--- src/rtl/seq_divider.sv ---
// seq_divider: sequential restoring divider, DW-bit dividend by VW-bit divisor.
// Resolves one quotient bit per clock behind a start/ready/done handshake.
// Results and the divide-by-zero flag are registered and held until the
// next accepted operation reaches DONE (div_by_zero clears at acceptance).
module seq_divider #(
    parameter int DW = 8,
    parameter int VW = 4
) (
    input  logic          clk,
    input  logic          rst,
    input  logic          start,
    input  logic [DW-1:0] dividend,
    input  logic [VW-1:0] divisor,
    output logic          ready,
    output logic          busy,
    output logic          done,
    output logic [DW-1:0] quotient,
    output logic [VW-1:0] remainder,
    output logic          div_by_zero
);

    // Iteration counter only needs to reach DW-1; the last step is detected
    // by comparison rather than by overflow.
    localparam int CW = (DW > 1) ? $clog2(DW) : 1;

    typedef enum logic [1:0] {
        ST_IDLE = 2'b00,
        ST_RUN  = 2'b01,
        ST_DONE = 2'b10
    } state_t;

    // One restoring step. The trial value is VW+1 bits wide ({R, next MSB});
    // the returned remainder is only VW bits because after a successful
    // subtract it is below the divisor, and after a failed one the trial was
    // already below the divisor, so the top bit is always zero.
    // Returns {new_remainder, quotient_bit}.
    function automatic logic [VW:0] restore_step(
        input logic [VW-1:0] r,
        input logic [VW-1:0] d,
        input logic          msb
    );
        logic [VW:0] t;
        t = {r, msb};
        if (t >= {1'b0, d}) begin
            restore_step = {t[VW-1:0] - d, 1'b1};
        end else begin
            restore_step = {t[VW-1:0], 1'b0};
        end
    endfunction

    state_t        state_r;
    state_t        state_nxt_s;

    logic [DW-1:0] dq_r;        // dividend shifting out / quotient shifting in
    logic [VW-1:0] d_r;         // captured divisor
    logic [VW-1:0] r_r;         // partial remainder
    logic [CW-1:0] cnt_r;       // completed RUN steps

    logic [DW-1:0] quotient_r;
    logic [VW-1:0] remainder_r;
    logic          dbz_r;

    logic          accept_s;
    logic          zero_div_s;
    logic          last_s;
    logic [VW:0]   step_s;
    logic [VW-1:0] r_step_s;
    logic [DW-1:0] dq_step_s;

    // Handshake decode and the combinational restoring step.
    always_comb begin
        accept_s   = 1'b0;
        zero_div_s = 1'b0;
        last_s     = 1'b0;
        step_s     = {(VW+1){1'b0}};
        r_step_s   = {VW{1'b0}};
        dq_step_s  = {DW{1'b0}};

        accept_s   = (state_r == ST_IDLE) && start;
        zero_div_s = (divisor == {VW{1'b0}});
        last_s     = (cnt_r == CW'(DW - 1));
        step_s     = restore_step(r_r, d_r, dq_r[DW-1]);
        r_step_s   = step_s[VW:1];
        dq_step_s  = {dq_r[DW-2:0], step_s[0]};
    end

    // Next-state logic: IDLE -> RUN (or straight to DONE on a zero divisor),
    // RUN for DW steps, DONE for exactly one cycle.
    always_comb begin
        state_nxt_s = state_r;
        case (state_r)
            ST_IDLE: begin
                if (start) begin
                    if (zero_div_s) begin
                        state_nxt_s = ST_DONE;
                    end else begin
                        state_nxt_s = ST_RUN;
                    end
                end else begin
                    state_nxt_s = ST_IDLE;
                end
            end
            ST_RUN: begin
                if (last_s) begin
                    state_nxt_s = ST_DONE;
                end else begin
                    state_nxt_s = ST_RUN;
                end
            end
            ST_DONE: begin
                state_nxt_s = ST_IDLE;
            end
            default: begin
                state_nxt_s = ST_IDLE;
            end
        endcase
    end

    // State register.
    always_ff @(posedge clk or posedge rst) begin
        if (rst) begin
            state_r <= ST_IDLE;
        end else begin
            state_r <= state_nxt_s;
        end
    end

    // Working registers: capture operands on acceptance, step during RUN.
    always_ff @(posedge clk or posedge rst) begin
        if (rst) begin
            dq_r  <= {DW{1'b0}};
            d_r   <= {VW{1'b0}};
            r_r   <= {VW{1'b0}};
            cnt_r <= {CW{1'b0}};
        end else if (accept_s) begin
            dq_r  <= dividend;
            d_r   <= divisor;
            r_r   <= {VW{1'b0}};
            cnt_r <= {CW{1'b0}};
        end else if (state_r == ST_RUN) begin
            dq_r  <= dq_step_s;
            r_r   <= r_step_s;
            cnt_r <= cnt_r + CW'(1);
        end else begin
            dq_r  <= dq_r;
            d_r   <= d_r;
            r_r   <= r_r;
            cnt_r <= cnt_r;
        end
    end

    // Result registers: loaded on the edge that enters DONE so the values
    // are already valid in the cycle where done is high.
    always_ff @(posedge clk or posedge rst) begin
        if (rst) begin
            quotient_r  <= {DW{1'b0}};
            remainder_r <= {VW{1'b0}};
            dbz_r       <= 1'b0;
        end else if (accept_s) begin
            if (zero_div_s) begin
                quotient_r  <= {DW{1'b1}};
                remainder_r <= dividend[VW-1:0];
                dbz_r       <= 1'b1;
            end else begin
                dbz_r       <= 1'b0;
            end
        end else if ((state_r == ST_RUN) && last_s) begin
            quotient_r  <= dq_step_s;
            remainder_r <= r_step_s;
        end else begin
            quotient_r  <= quotient_r;
            remainder_r <= remainder_r;
            dbz_r       <= dbz_r;
        end
    end

    assign ready       = (state_r == ST_IDLE);
    assign busy        = (state_r == ST_RUN);
    assign done        = (state_r == ST_DONE);
    assign quotient    = quotient_r;
    assign remainder   = remainder_r;
    assign div_by_zero = dbz_r;

endmodule

--- config.mk ---
export PLATFORM = asap7
export DESIGN_NAME = seq_divider
export DESIGN_NICKNAME = d
export VERILOG_FILES = /design/src/rtl/seq_divider.sv
export SDC_FILE = /design/constraint.sdc
export NUM_CORES = 1
export LEC_CHECK = 0
export ABC_AREA = 0
export BUFFER_PORTS_ARGS = -buffer_cell BUFx2_ASAP7_75t_R
export CORE_MARGIN = 1.2
export CORE_UTILIZATION = 57
export CORNER = TC
export CTS_BUF_LIST = BUFx16f_ASAP7_75t_R
export DETAILED_ROUTE_END_ITERATION = 8
export HOLD_SLACK_MARGIN = 5.0
export PLACE_DENSITY = 0.82
export RECOVER_POWER = 50
export SKIP_LAST_GASP = 1
export SLEW_MARGIN = 20
export SYNTH_ARGS = -nofsm -noshare
export SYNTH_HDL_FRONTEND = slang
export SYNTH_SLANG_ARGS = --single-unit
export TNS_END_PERCENT = 10
--- constraint.sdc ---
# times in ps, capacitances in fF
create_clock -name clk -period 320 [get_ports clk]
set_clock_uncertainty 5 [all_clocks]
set_input_delay 64 -clock clk [delete_from_list [all_inputs] [get_ports clk]]
set_output_delay 64 -clock clk [all_outputs]
set_load 1 [all_outputs]
---- Yosys cells after proc, flatten, opt, wreduce, memory -nomap -nowiden ----
Index checks and enable logic that the tools add are counted.
cells by class
  add/sub/neg operators ................... 2
  mux-type cells .......................... 18
  magnitude comparators ................... 1
  equality and inequality tests ........... 4
  reduce and logical (&&, ||, !) cells .... 7
operator list
  kind                   count
  $mux W8                5
  $mux W4                5
  $mux W2                3
  $mux W3                2
  $ge A5 B4 Y1           1
  $mux W5                1
  $logic_not A4 Y1       1
  $pmux W2 S2            1
  $reduce_bool A2 Y1     2
  $sub A4 B4 Y4          1
  $add A3 B1 Y3 const B  1
  $eq A3 B3 Y1 const B   1
  $eq A2 B1 Y1 const B   1
  $eq A2 B2 Y1 const B   1
  $logic_and A1 B1 Y1    2
  $logic_not A2 Y1       1
  $ne A2 B1 Y1 const B   1
  $reduce_and A2 Y1      1
  $mux W1                1
storage, ports and cells
  register bits ........................... 34
  input port bits ......................... 15
  output and inout port bits .............. 16

---- Logic depth before layout (Yosys ltp) ----
Gate-level depths: netlist (run 1).
  word-level depth ........................ 4
  mapped depth ............................ 8
  depth with buffers taken out ............ 8

---- Worst setup path before layout (run 1) ----
Ideal clock, no wire load.
  path kind ............................... reg2reg
  start point ............................. register d_r[0]
  end point ............................... register remainder_r[1], in the netlist remainder[1]
  data arrival time ....................... 274.8 ps
  setup slack ............................. 18.7 ps
  cell stages (with the launch flop) ...... 8
  setup time .............................. 21.4 ps
  clock period less this slack ............ 301.3 ps
  path through ............................ DFFASRHQNx1 INVx1 NAND2x1 FAx1 AND4x1 AO221x1 AOI211x1 AO221x1
between the ends
  word-level cells in the longest chain between the ends .. 4
  elaborated cells on any way between the ends .. 5
  classes of those cells .................. 1 x add/sub; 1 x order compare; 3 x mux
RTL lines
  element                                        RTL line  text
  start: declaration                             55        logic [VW-1:0] d_r;
  start signal: assignment                       132       d_r <= {VW{1'b0}};
  start signal: assignment                       137       d_r <= divisor;
  start signal: assignment                       146       d_r <= d_r;
  $sub A4 B4 Y4 or $ge A5 B4 Y1 (tied branches)  45, 44
  $mux W5 (*)                                    44        if (t >= {1'b0, d}) begin
  $mux W4 (*)                                    167       end else if ((state_r == ST_RUN) && last_s) begin
  $mux W4 (*)                                    159       end else if (accept_s) begin
  end signal: assignment                         162       remainder_r <= dividend[VW-1:0];
  end signal: assignment                         169       remainder_r <= r_step_s;
  end signal: assignment                         172       remainder_r <= remainder_r;
  end: declaration                               60        logic [VW-1:0] remainder_r;
Every way passes the cells marked *; elsewhere a longest branch is shown, timed or not. The select of a mux whose other input is x is not followed.
A chain may end at the register's enable or synchronous reset.

---- Final worst setup path (run 1) ----
Ends and elaborated chain as after synthesis.

==> impl_summary.txt, run 1 <==
----------------------------------------------------
[Final layout]
  Signed area change from the synthesized netlist to the final layout ... 24.45%
  Filler cell count ... 248
  Nets ... 284
  Area of all placed cells without fillers ... 35.25 um^2
  Share of post-route cells with drive strength above 1 ... 0.3060
  Diode count ... 0

[Floorplanning]
  I/O pin count ... 31
  Site Rows ... 25
  Die Wd ... around 9.4 um
  Starting density of the core ... 0.6025
  Y dimension of the die ... ~9.4 um
  Die footprint ... 89.28 um^2
  Standard cell core area ... 47.02 um^2

[Route]
  Detailed-router iteration count before antenna repair ... 4
  Number of nets with antenna violations after routing ... 0
  Post-detailed-route wirelength per cell ... between 1.5 and 2 um
  Detailed router's first-iteration violation count ... 35
  Overall via count from detail_route ... ~2100
  Detailed-route DRC error count ... 0
  Ratio of routed vias to standard cells ... 6.739
  WL final ... about 580 um

[Yosys]
  Syn Inst Count ... roughly 200
  Synth Area per Inst ... about 0.14 um^2
  Summed instance area of the synthesized netlist ... approximately 28 um^2
  Cell types with the highest counts after synthesis ... INVx1, DFFASRHQNx1, AO21x1, AND3x1
  Share of the synthesized area in the top cell type ... 0.4550
  Cell taking the most area after synthesis ... DFFASRHQNx1
  Distinct cell type count after synthesis ... 38
  Most used standard cell by instance count after synthesis ... INVx1
  Post-synthesis async set-or-reset flop share ... 1.000
  Top_reg_cell synth ... DFFASRHQNx1
  Warnings, synthesis ... 1
  Fraction of the yosys area taken by sequential cells ... 0.4550
  Flop and latch count out of synthesis ... 34
  Leading cell types by total area after synthesis ... DFFASRHQNx1, AO21x1, INVx1, AO221x1, AOI22x1

[Status]
  Outcome ... finished clean

[Clocking]
  Clock-pin slew of the registers on the worst-case setup and hold paths ... approximately 9.7 ps
  Hold bufs inserted after CTS ... 0
  Inserted Clock Buffers ... 5
  Maximum buffer depth of the clock tree ... 2
  Worst-skew pair later-pin latency ... between 30 and 40 ps
  Root Buffer Master ... BUFx16f
  Number of levels the H-tree was split into ... 2
  Number of gates given a new drive strength after cts ... 0
  Post CTS Setup Buffer Count ... 0
  Clock tree from TritonCTS ... built
  Number of clock sinks ... 34

[GRT]
  Global routing usage summed across all routing layers ... 0.08638
  Maximum number of pins on one net before global-route repair ... 35
  First-pass GRT wire length ... 974 um
  Total gr overflow ... 0
  Number of global-route vias before repair ... 2019

[Timing]
  Slew of the pin with the lowest slew margin ... between 150 and 200 ps
  Maximum clock rate ... around 3.3 GHz
  Tmin final ... between 300 and 400 ps
  Final setup fails ... 0
  Post-route worst hold slack ... between 40 and 50 ps
  RSZ-0062 raised after global routing ... no
  Tightest slew margin relative to the limit ... 0.5231
  Total negative setup slack ... 0 ps
  Max Slew Vio Count ... 0
  Number of failing hold endpoints at the final stage ... 0
  Portion of the clock cycle consumed by the worst path in the final layout ... 0.9410

[Power]
  Combinational power share ... 0.515
  Leak pwr ... ~24 nW
  Max VDD drop ... approximately 6700 uV
  Pwr Density ... between 20000 and 30000 nW/um^2
  Power dissipated by switching net loads ... between 300 and 400 uW
  Internal portion of total power ... between 500 and 600 uW
  Net Sw Frac ... 0.3783
  Share of total power in the clock network ... 0.178
  Fraction of power consumed by sequential logic ... 0.307

[Setup path]
  Required @ worst endpoint ... approximately 340 ps
  CP Data Arrival Time ... approximately 320 ps
  Kind of critical path ... reg2reg
  Depth of the worst register-to-register path ... 7
  Worst-path maximum fanout ... 4
  Launching element type of the critical path ... flop
  Element type at the critical path end ... flop

[Placement]
  Estimated wirelength of the detail-placed design ... approximately 430 um
  Final RePlAce weighted congestion ... approximately 0.53
  Quantity of I/O buffers inserted on ports ... 30
  Placed Instance Area ... 33.53 um^2

[Min path]
  Hold Path Class ... in2reg
  Worst hold stages ... 2

[Job]
  Maxcap violations ... 0

----------------------------------------------------
==> stage by stage <==
stage	setup slack (ps)	total power, mW	utilization	std cells
CTS	20.40	0.9100	0.7501	318
global route	1.643	0.9463	0.7498	318
detailed placement	21.38	0.7435	0.7132	311
finish	18.89	0.9101	0.7498	318
global placement	29.89	0.7375	0.7132	311
floorplan	18.75	0.6577	-	230
==> sequential cells by signal, indices dropped and copies added, names as in the netlist <==
register	count
quotient	8
state_r	2
remainder	4
d_r	4
r_r	4
cnt_r	3
div_by_zero	1
dq_r	8
==> cells in the final DEF, fill, tap and decap left out, types with 3 or more instances in the layout <==
cell type    count
AOI22x1          7
DFFASRHQNx1     34
OA211x2          6
AO221x1          7
AND2x2           6
AND3x1          11
OAI21x1          3
TIEHIx1         34
BUFx3            9
OR2x2            6
AO32x1           6
INVx1           35
BUFx2           31
OR3x1            9
NAND2x1          7
OA21x2           9
AO21x1          19
BUFx16f          5
==> logic make-up after synthesis <==
logic type                 share of synthesized area
and+or+nand+nor                               0.1601
xor gates and xnor gates                     0.01132
DFF                                           0.4550
adders and majority gates                   0.007205
other                                       0.001544
buffers and inverters                        0.08492
AOI/OAI and AO/OA                             0.2800
==> per-layer routing <==
layer,wire length [um],GRT usage,vias to the layer above
M1,-,-,794
M2,185,0.1878,1143
M3,303,0.1801,180
M4,69,0.02207,26
M5,24,0.02965,0
M6,0,0,0
M7,0,0,-
==> final cells by class <==
class	instances	area, um^2	area share
multi-input combinational	117	12.99	0.3685
sequential	34	12.89	0.3656
timing repair buffer	40	3.047	0.08644
inverter	36	1.648	0.04673
clock buffer	5	1.604	0.04549
tie	34	1.487	0.04218
tap	50	1.458	0.04136
clock inverter	2	0.1312	0.003722
==> worst paths after layout <==
check	startpoint	endpoint	slack (ps)
setup reg to reg	d_r[0]	remainder[1]	19
hold / removal	dividend[6]	dq_r[6]	41
hold reg to reg	dq_r[4]	quotient[5]	52
setup / recovery	d_r[0]	remainder[1]	19
min in group asynchronous	rst	dq_r[1]	67
max in group asynchronous	rst	div_by_zero	207
==> power groups by stage <==
stage          Combinational, mW  Sequential, mW  Clock [mW]
6_report                   0.469           0.279       0.162
5_1_grt                    0.495           0.284       0.167
4_1_cts                    0.468           0.279       0.163
3_5_place_dp               0.462           0.281           0
3_3_place_gp               0.458           0.280           0
2_1_floorplan              0.389           0.268           0
==> critical path, cell delays in order, from the launching register on <==
cell	delay, ps
DFFASRHQNx1	64
INVx1	18
NAND2x1	20
FAx1	61
AND4x1	29
AO221x1	32
AOI211x1	21
AO221x1	30
No activity file was read; power rests on OpenSTA's default activity.
==> inputs of run 2 (changes only) <==
Settings changed: SKIP_LAST_GASP 1 to unset.
Clock period 320 ps to 280 ps, I/O delays scaled along.
==> impl_summary.txt, run 2 (synthesis gave the netlist of run 1 again) <==
----------------------------------------------------
[Clocking]
  Root Buffer Master ... BUFx16f
  Hold bufs inserted after CTS ... 0
  Number of levels the H-tree was split into ... 2
  Inserted Clock Buffers ... 5
  Clock tree from TritonCTS ... built
  Maximum buffer depth of the clock tree ... 2
  Number of clock sinks ... 34
  Clock-pin slew of the registers on the worst-case setup and hold paths ... a little over 10 ps
  Worst-skew pair later-pin latency ... between 40 and 50 ps

[Placement]
  Quantity of I/O buffers inserted on ports ... 30
  Placed Instance Area ... ~34 um^2
  Final RePlAce weighted congestion ... between 0.5 and 0.6
  Estimated wirelength of the detail-placed design ... 452.2 um

[Timing]
  Tmin final ... about 280 ps
  Max Slew Vio Count ... 0
  Tightest slew margin relative to the limit ... 0.5197
  Portion of the clock cycle consumed by the worst path in the final layout ... 1.007
  Final setup fails ... 2
  Number of failing hold endpoints at the final stage ... 0
  Post-route worst hold slack ... 32.36 ps
  Slew of the pin with the lowest slew margin ... around 150 ps
  Maximum clock rate ... 3.546 GHz
  Worst Setup Slack, final ... -1.999 ps
  RSZ-0062 raised after global routing ... yes
  Total negative setup slack ... -3.199 ps

[Route]
  Detailed-route DRC error count ... 0
  Overall via count from detail_route ... approximately 2200
  Post-detailed-route wirelength per cell ... 1.827 um
  WL final ... about 600 um
  Detailed router's first-iteration violation count ... between 50 and 60
  Number of nets with antenna violations after routing ... 0
  Detailed-router iteration count before antenna repair ... 4
  Ratio of routed vias to standard cells ... approximately 6.7

[Final layout]
  Fin util ... 0.7712
  Most frequent cells in the layout ... DFFASRHQNx1, TIEHIx1, INVx1, BUFx2, AO21x1
  Nets ... a little under 300
  Area of all placed cells without fillers ... roughly 36 um^2
  Diode count ... 0
  Signed area change from the synthesized netlist to the final layout ... 28.00%
  Share of post-route cells with drive strength above 1 ... 0.3441

[GRT]
  Total gr overflow ... 0
  Global routing usage summed across all routing layers ... 0.08737
  Number of global-route vias before repair ... between 2000 and 2500
  Maximum number of pins on one net before global-route repair ... 35
  First-pass GRT wire length ... 972 um

[Power]
  Share of total power in the clock network ... 0.176
  Total power of the final layout ... between 1 and 1.5 mW
  Power dissipated by switching net loads ... between 400 and 500 uW
  Fraction of power consumed by sequential logic ... 0.288
  Internal portion of total power ... around 670 uW
  Combinational power share ... 0.535
  Net Sw Frac ... 0.3746
  Leak pwr ... about 25 nW
  Max VDD drop ... 7552 uV
  Pwr Density ... slightly below 30000 nW/um^2

[Floorplanning]
  Die Wd ... 9.449 um
  Die footprint ... ~89 um^2
  Y dimension of the die ... approximately 9.4 um
  I/O pin count ... 31
  Standard cell core area ... 47.02 um^2
  Site Rows ... 25
  Starting density of the core ... 0.6025

[Setup path]
  Worst path bufs/invs ... 2
  CP max-delay cell ... DFFASRHQNx1
  Required @ worst endpoint ... slightly below 300 ps
  CP Data Arrival Time ... roughly 300 ps
  Launching element type of the critical path ... flop
  Largest stage delay on the critical path ... approximately 60 ps
  Crit-path cells ... INVx2 -> NAND2x2 -> FAx1 -> BUFx3 -> AO221x1 -> AOI211x1 -> AO32x1
  Worst reg-to-reg setup slack ... -2 ps
  Category of cells accounting for the largest share of critical-path delay ... compound AO/OA/AOI/OAI gates
  Worst-path maximum fanout ... 2
  Kind of critical path ... reg2reg
  Element type at the critical path end ... flop

[Status]
  Outcome ... finished with violations
  Violated checks ... negative setup slack

[Job]
  Maxcap violations ... 0

[Min path]
  Hold Path Class ... in2reg

----------------------------------------------------
-- run 2: metrics by stage --
step                      std cells  setup slack [ps]
final                           329            -1.999
after global routing            329            -9.603
after CTS                       328            -2.925
after detailed placement        319             2.346
after global placement          319             9.112
after floorplan                 230            -11.84
-- run 2: cell type report --
class	count	area [um^2]
multi-input cells	117	13.05
inverters	36	1.677
clock buffers	5	1.604
flip-flops and latches	34	12.89
clock inverters	3	0.2041
well taps	50	1.458
fillers	247	10.76
repair buffers	50	3.893
tie cells	34	1.487
-- run 2: power by group through the flow --
stage | combinational [mW] | sequential, mW | clock, mW
floorplan | 0.445 | 0.307 | 0
global placement | 0.558 | 0.311 | 0
detailed placement | 0.564 | 0.314 | 0
CTS | 0.572 | 0.310 | 0.190
global route | 0.606 | 0.316 | 0.196
finish | 0.577 | 0.311 | 0.190
-- run 2: repair_timing --
action / 4_1_cts / 5_1_grt
hold endpoints to repair: 0 / 0
setup buffers: 1 / 1
pin swaps: 0 / 4
gates cloned: 0 / 0
setup endpoints to repair: 3 / 5
gates resized for setup: 0 / 2
-- run 2: worst paths after layout --
check	from	cells after the start	endpoint
max reg2reg	d_r[0]	7	r_r[1]
max in group asynchronous	rst	3	div_by_zero
min	dividend[4]	2	dq_r[4]
min in group asynchronous	rst	3	quotient[2]
max	d_r[0]	7	r_r[1]
min reg2reg	dq_r[3]	1	quotient[4]
-- run 2: layer usage --
layer  vias up  global-route usage  routed length (um)
M4          27             0.02621                  70
M6           0                   0                   0
M1         815                   -                   -
M5           0             0.02917                  23
M3         192              0.1783                 314
M7           -                   0                   0
M2        1178              0.1918                 193
==> inputs of run 3 (changes only) <==
--- a/config.mk
+++ b/config.mk
@@ -17,2 +17,3 @@
 export RECOVER_POWER = 50
+export SETUP_SLACK_MARGIN = 2.0
 export SLEW_MARGIN = 20
--- a/constraint.sdc
+++ b/constraint.sdc
@@ -5,2 +5,2 @@
 set_output_delay 56 -clock clk [all_outputs]
-set_load 1 [all_outputs]
+set_load 10 [all_outputs]
==> impl_summary.txt, run 3 (synthesis gave the netlist of run 1 again) <==
----------------------------------------------------
[Setup path]
  Kind of critical path ... reg2reg
  Depth of the worst register-to-register path ... 8
  Worst setup path endpoint ... remainder[2]
  Category of cells accounting for the largest share of critical-path delay ... flip-flops
  Depth of the critical timing path with buffers and inverters included ... 8
  CP max-delay cell ... DFFASRHQNx1
  Worst-path maximum fanout ... 2
  Element type at the critical path end ... flop
  Worst path bufs/invs ... 1
  Required @ worst endpoint ... a little under 300 ps
  Largest stage delay on the critical path ... ~62 ps
  FF-to-FF End ... remainder[2]
  CP Data Arrival Time ... between 200 and 300 ps
  Launching element type of the critical path ... flop
  Crit-path cells ... INVx2 -> NAND2x2 -> FAx1 -> XOR2x2 -> OR2x2 -> AND3x1 -> AO32x1 -> AO221x1
  Origin of the critical flop-to-flop path ... d_r[0]
  Critical path origin ... d_r[0]
  Worst reg-to-reg setup slack ... approximately 0.49 ps

[Timing]
  Final setup fails ... 0
  Maximum clock rate ... around 3.6 GHz
  Slew of the pin with the lowest slew margin ... ~150 ps
  Number of failing hold endpoints at the final stage ... 0
  Portion of the clock cycle consumed by the worst path in the final layout ... 0.9983
  Total negative setup slack ... 0 ps
  Tmin final ... roughly 280 ps
  Max Slew Vio Count ... 0
  RSZ-0062 raised after global routing ... yes
  Post-route worst hold slack ... approximately 32 ps
  Tightest slew margin relative to the limit ... 0.5290

[Route]
  Detailed router's first-iteration violation count ... 34
  M4 wirelength from detailed routing ... between 60 and 70 um
  Post-detailed-route wirelength per cell ... approximately 1.8 um
  Ratio of routed vias to standard cells ... approximately 6.9
  WL final ... slightly below 600 um
  Number of nets with antenna violations after routing ... 0
  Overall via count from detail_route ... 2234
  Routed wl M3 ... 303 um
  Detailed-route DRC error count ... 0
  Detailed-router iteration count before antenna repair ... 3
  Wire length on M2 ... 189 um

[Floorplanning]
  Standard cell core area ... roughly 47 um^2
  Die Wd ... ~9.4 um
  Y dimension of the die ... around 9.4 um
  I/O pin count ... 31
  Starting density of the core ... 0.6025
  Site Rows ... 25
  Die footprint ... around 89 um^2

[Final layout]
  Signed area change from the synthesized netlist to the final layout ... 27.48%
  Multi-input logic area ... between 10 and 15 um^2
  Total area of sequential cells ... about 13 um^2
  Diode count ... 0
  Filler cell count ... around 220
  Share of post-route cells with drive strength above 1 ... 0.3370
  Nets ... 291
  Most frequent cells in the layout ... DFFASRHQNx1, TIEHIx1, INVx1
  Number of non-filler instances in the completed layout ... 326

[Placement]
  Quantity of I/O buffers inserted on ports ... 30
  Total instance count after detailed placement ... 317
  Estimated wirelength of the detail-placed design ... roughly 430 um
  Final RePlAce weighted congestion ... around 0.51

[Clocking]
  Root Buffer Master ... BUFx16f
  Worst-skew pair later-pin latency ... about 40 ps
  Clock-pin slew of the registers on the worst-case setup and hold paths ... ~11 ps
  Number of levels the H-tree was split into ... 2
  Maximum buffer depth of the clock tree ... 2
  Inserted Clock Buffers ... 5
  Clock tree from TritonCTS ... built
  Number of clock sinks ... 34

[GRT]
  Number of global-route vias before repair ... 2092
  Total gr overflow ... 0
  Maximum number of pins on one net before global-route repair ... 35
  First-pass GRT wire length ... 954 um
  Global routing usage summed across all routing layers ... 0.08383

[Min path]
  Hold Path Class ... in2reg

[Power]
  Pwr Density ... around 33000 nW/um^2
  Max VDD drop ... ~8300 uV
  Leak pwr ... 24.92 nW

[Job]
  Maxcap violations ... 0

[Status]
  Outcome ... finished clean

----------------------------------------------------
## run 3: changes by cell type in the layout (fill, tap and decap cells not counted)
cell / change
INVx3: -1
BUFx4f: +1
BUFx2: -3
INVx4: +2
BUFx3: -1
INVx2: -1
## run 3: repair_timing
action / in CTS / in global routing
resized for setup: 1 / 3
setup endpoints to repair: 1 / 5
hold buffers: 0 / 0
pin swaps: 0 / 5
setup buffers: 1 / 0
gates cloned: 0 / 0
## run 3: worst min path at each step
stage	startpoint	end	cells past startpoint
finish	dividend[6]	dq_r[6]	2
global route	dividend[6]	dq_r[6]	2
floorplan	div_by_zero	div_by_zero	1
CTS	dividend[6]	dq_r[6]	2
detailed placement	dq_r[4]	quotient[5]	1
global placement	div_by_zero	div_by_zero	1
## run 3: worst register-to-register path: cells and delay by family (launching register included)
| family | cells | stage delay [ps] |
|---|---|---|
| flops | 1 | 62 |
| buf+inv | 1 | 16 |
| compound gates | 2 | 54 |
| simple gates | 3 | 59 |
| xor+xnor | 1 | 42 |
| fa+ha+maj | 1 | 23 |
## run 3: through the flow
stage | total power, mW | cell area, um^2 | worst slack (ps) | utilization
after detailed placement | 0.9739 | 34.07 | 4.592 | 0.7247
after floorplan | 0.8553 | 29.79 | -13.03 | -
after CTS | 1.175 | 36.03 | 4.462 | 0.7662
after global placement | 0.9673 | 34.07 | 9.422 | 0.7247
after global routing | 1.222 | 36.11 | -8.308 | 0.7681
final | 1.182 | 36.11 | 0.4889 | 0.7681
## run 3: layout make-up
type                       count  area share
sequential                    34      0.3569
timing repair buffer          47      0.1025
multi-input combinational    117      0.3613
clock buffer                   5     0.04441
tap                           50     0.04037
clock inverter                 3    0.006863
inverter                      36     0.04643
tie                           34     0.04118
## run 3: power by group
part           total, mW  internal [mW]  switching, mW
clock              0.195          0.128         0.0668
sequential         0.312          0.250         0.0617
combinational      0.676          0.295          0.380
total               1.18          0.674          0.509
## run 3: metal layers
layer	up-vias	GRT usage	part of all wire
M1	809	-	-
M2	1222	0.1726	0.32
M3	171	0.1783	0.52
M4	32	0.02713	0.12
M5	0	0.02869	0.044
M6	0	0	0
M7	-	0	0
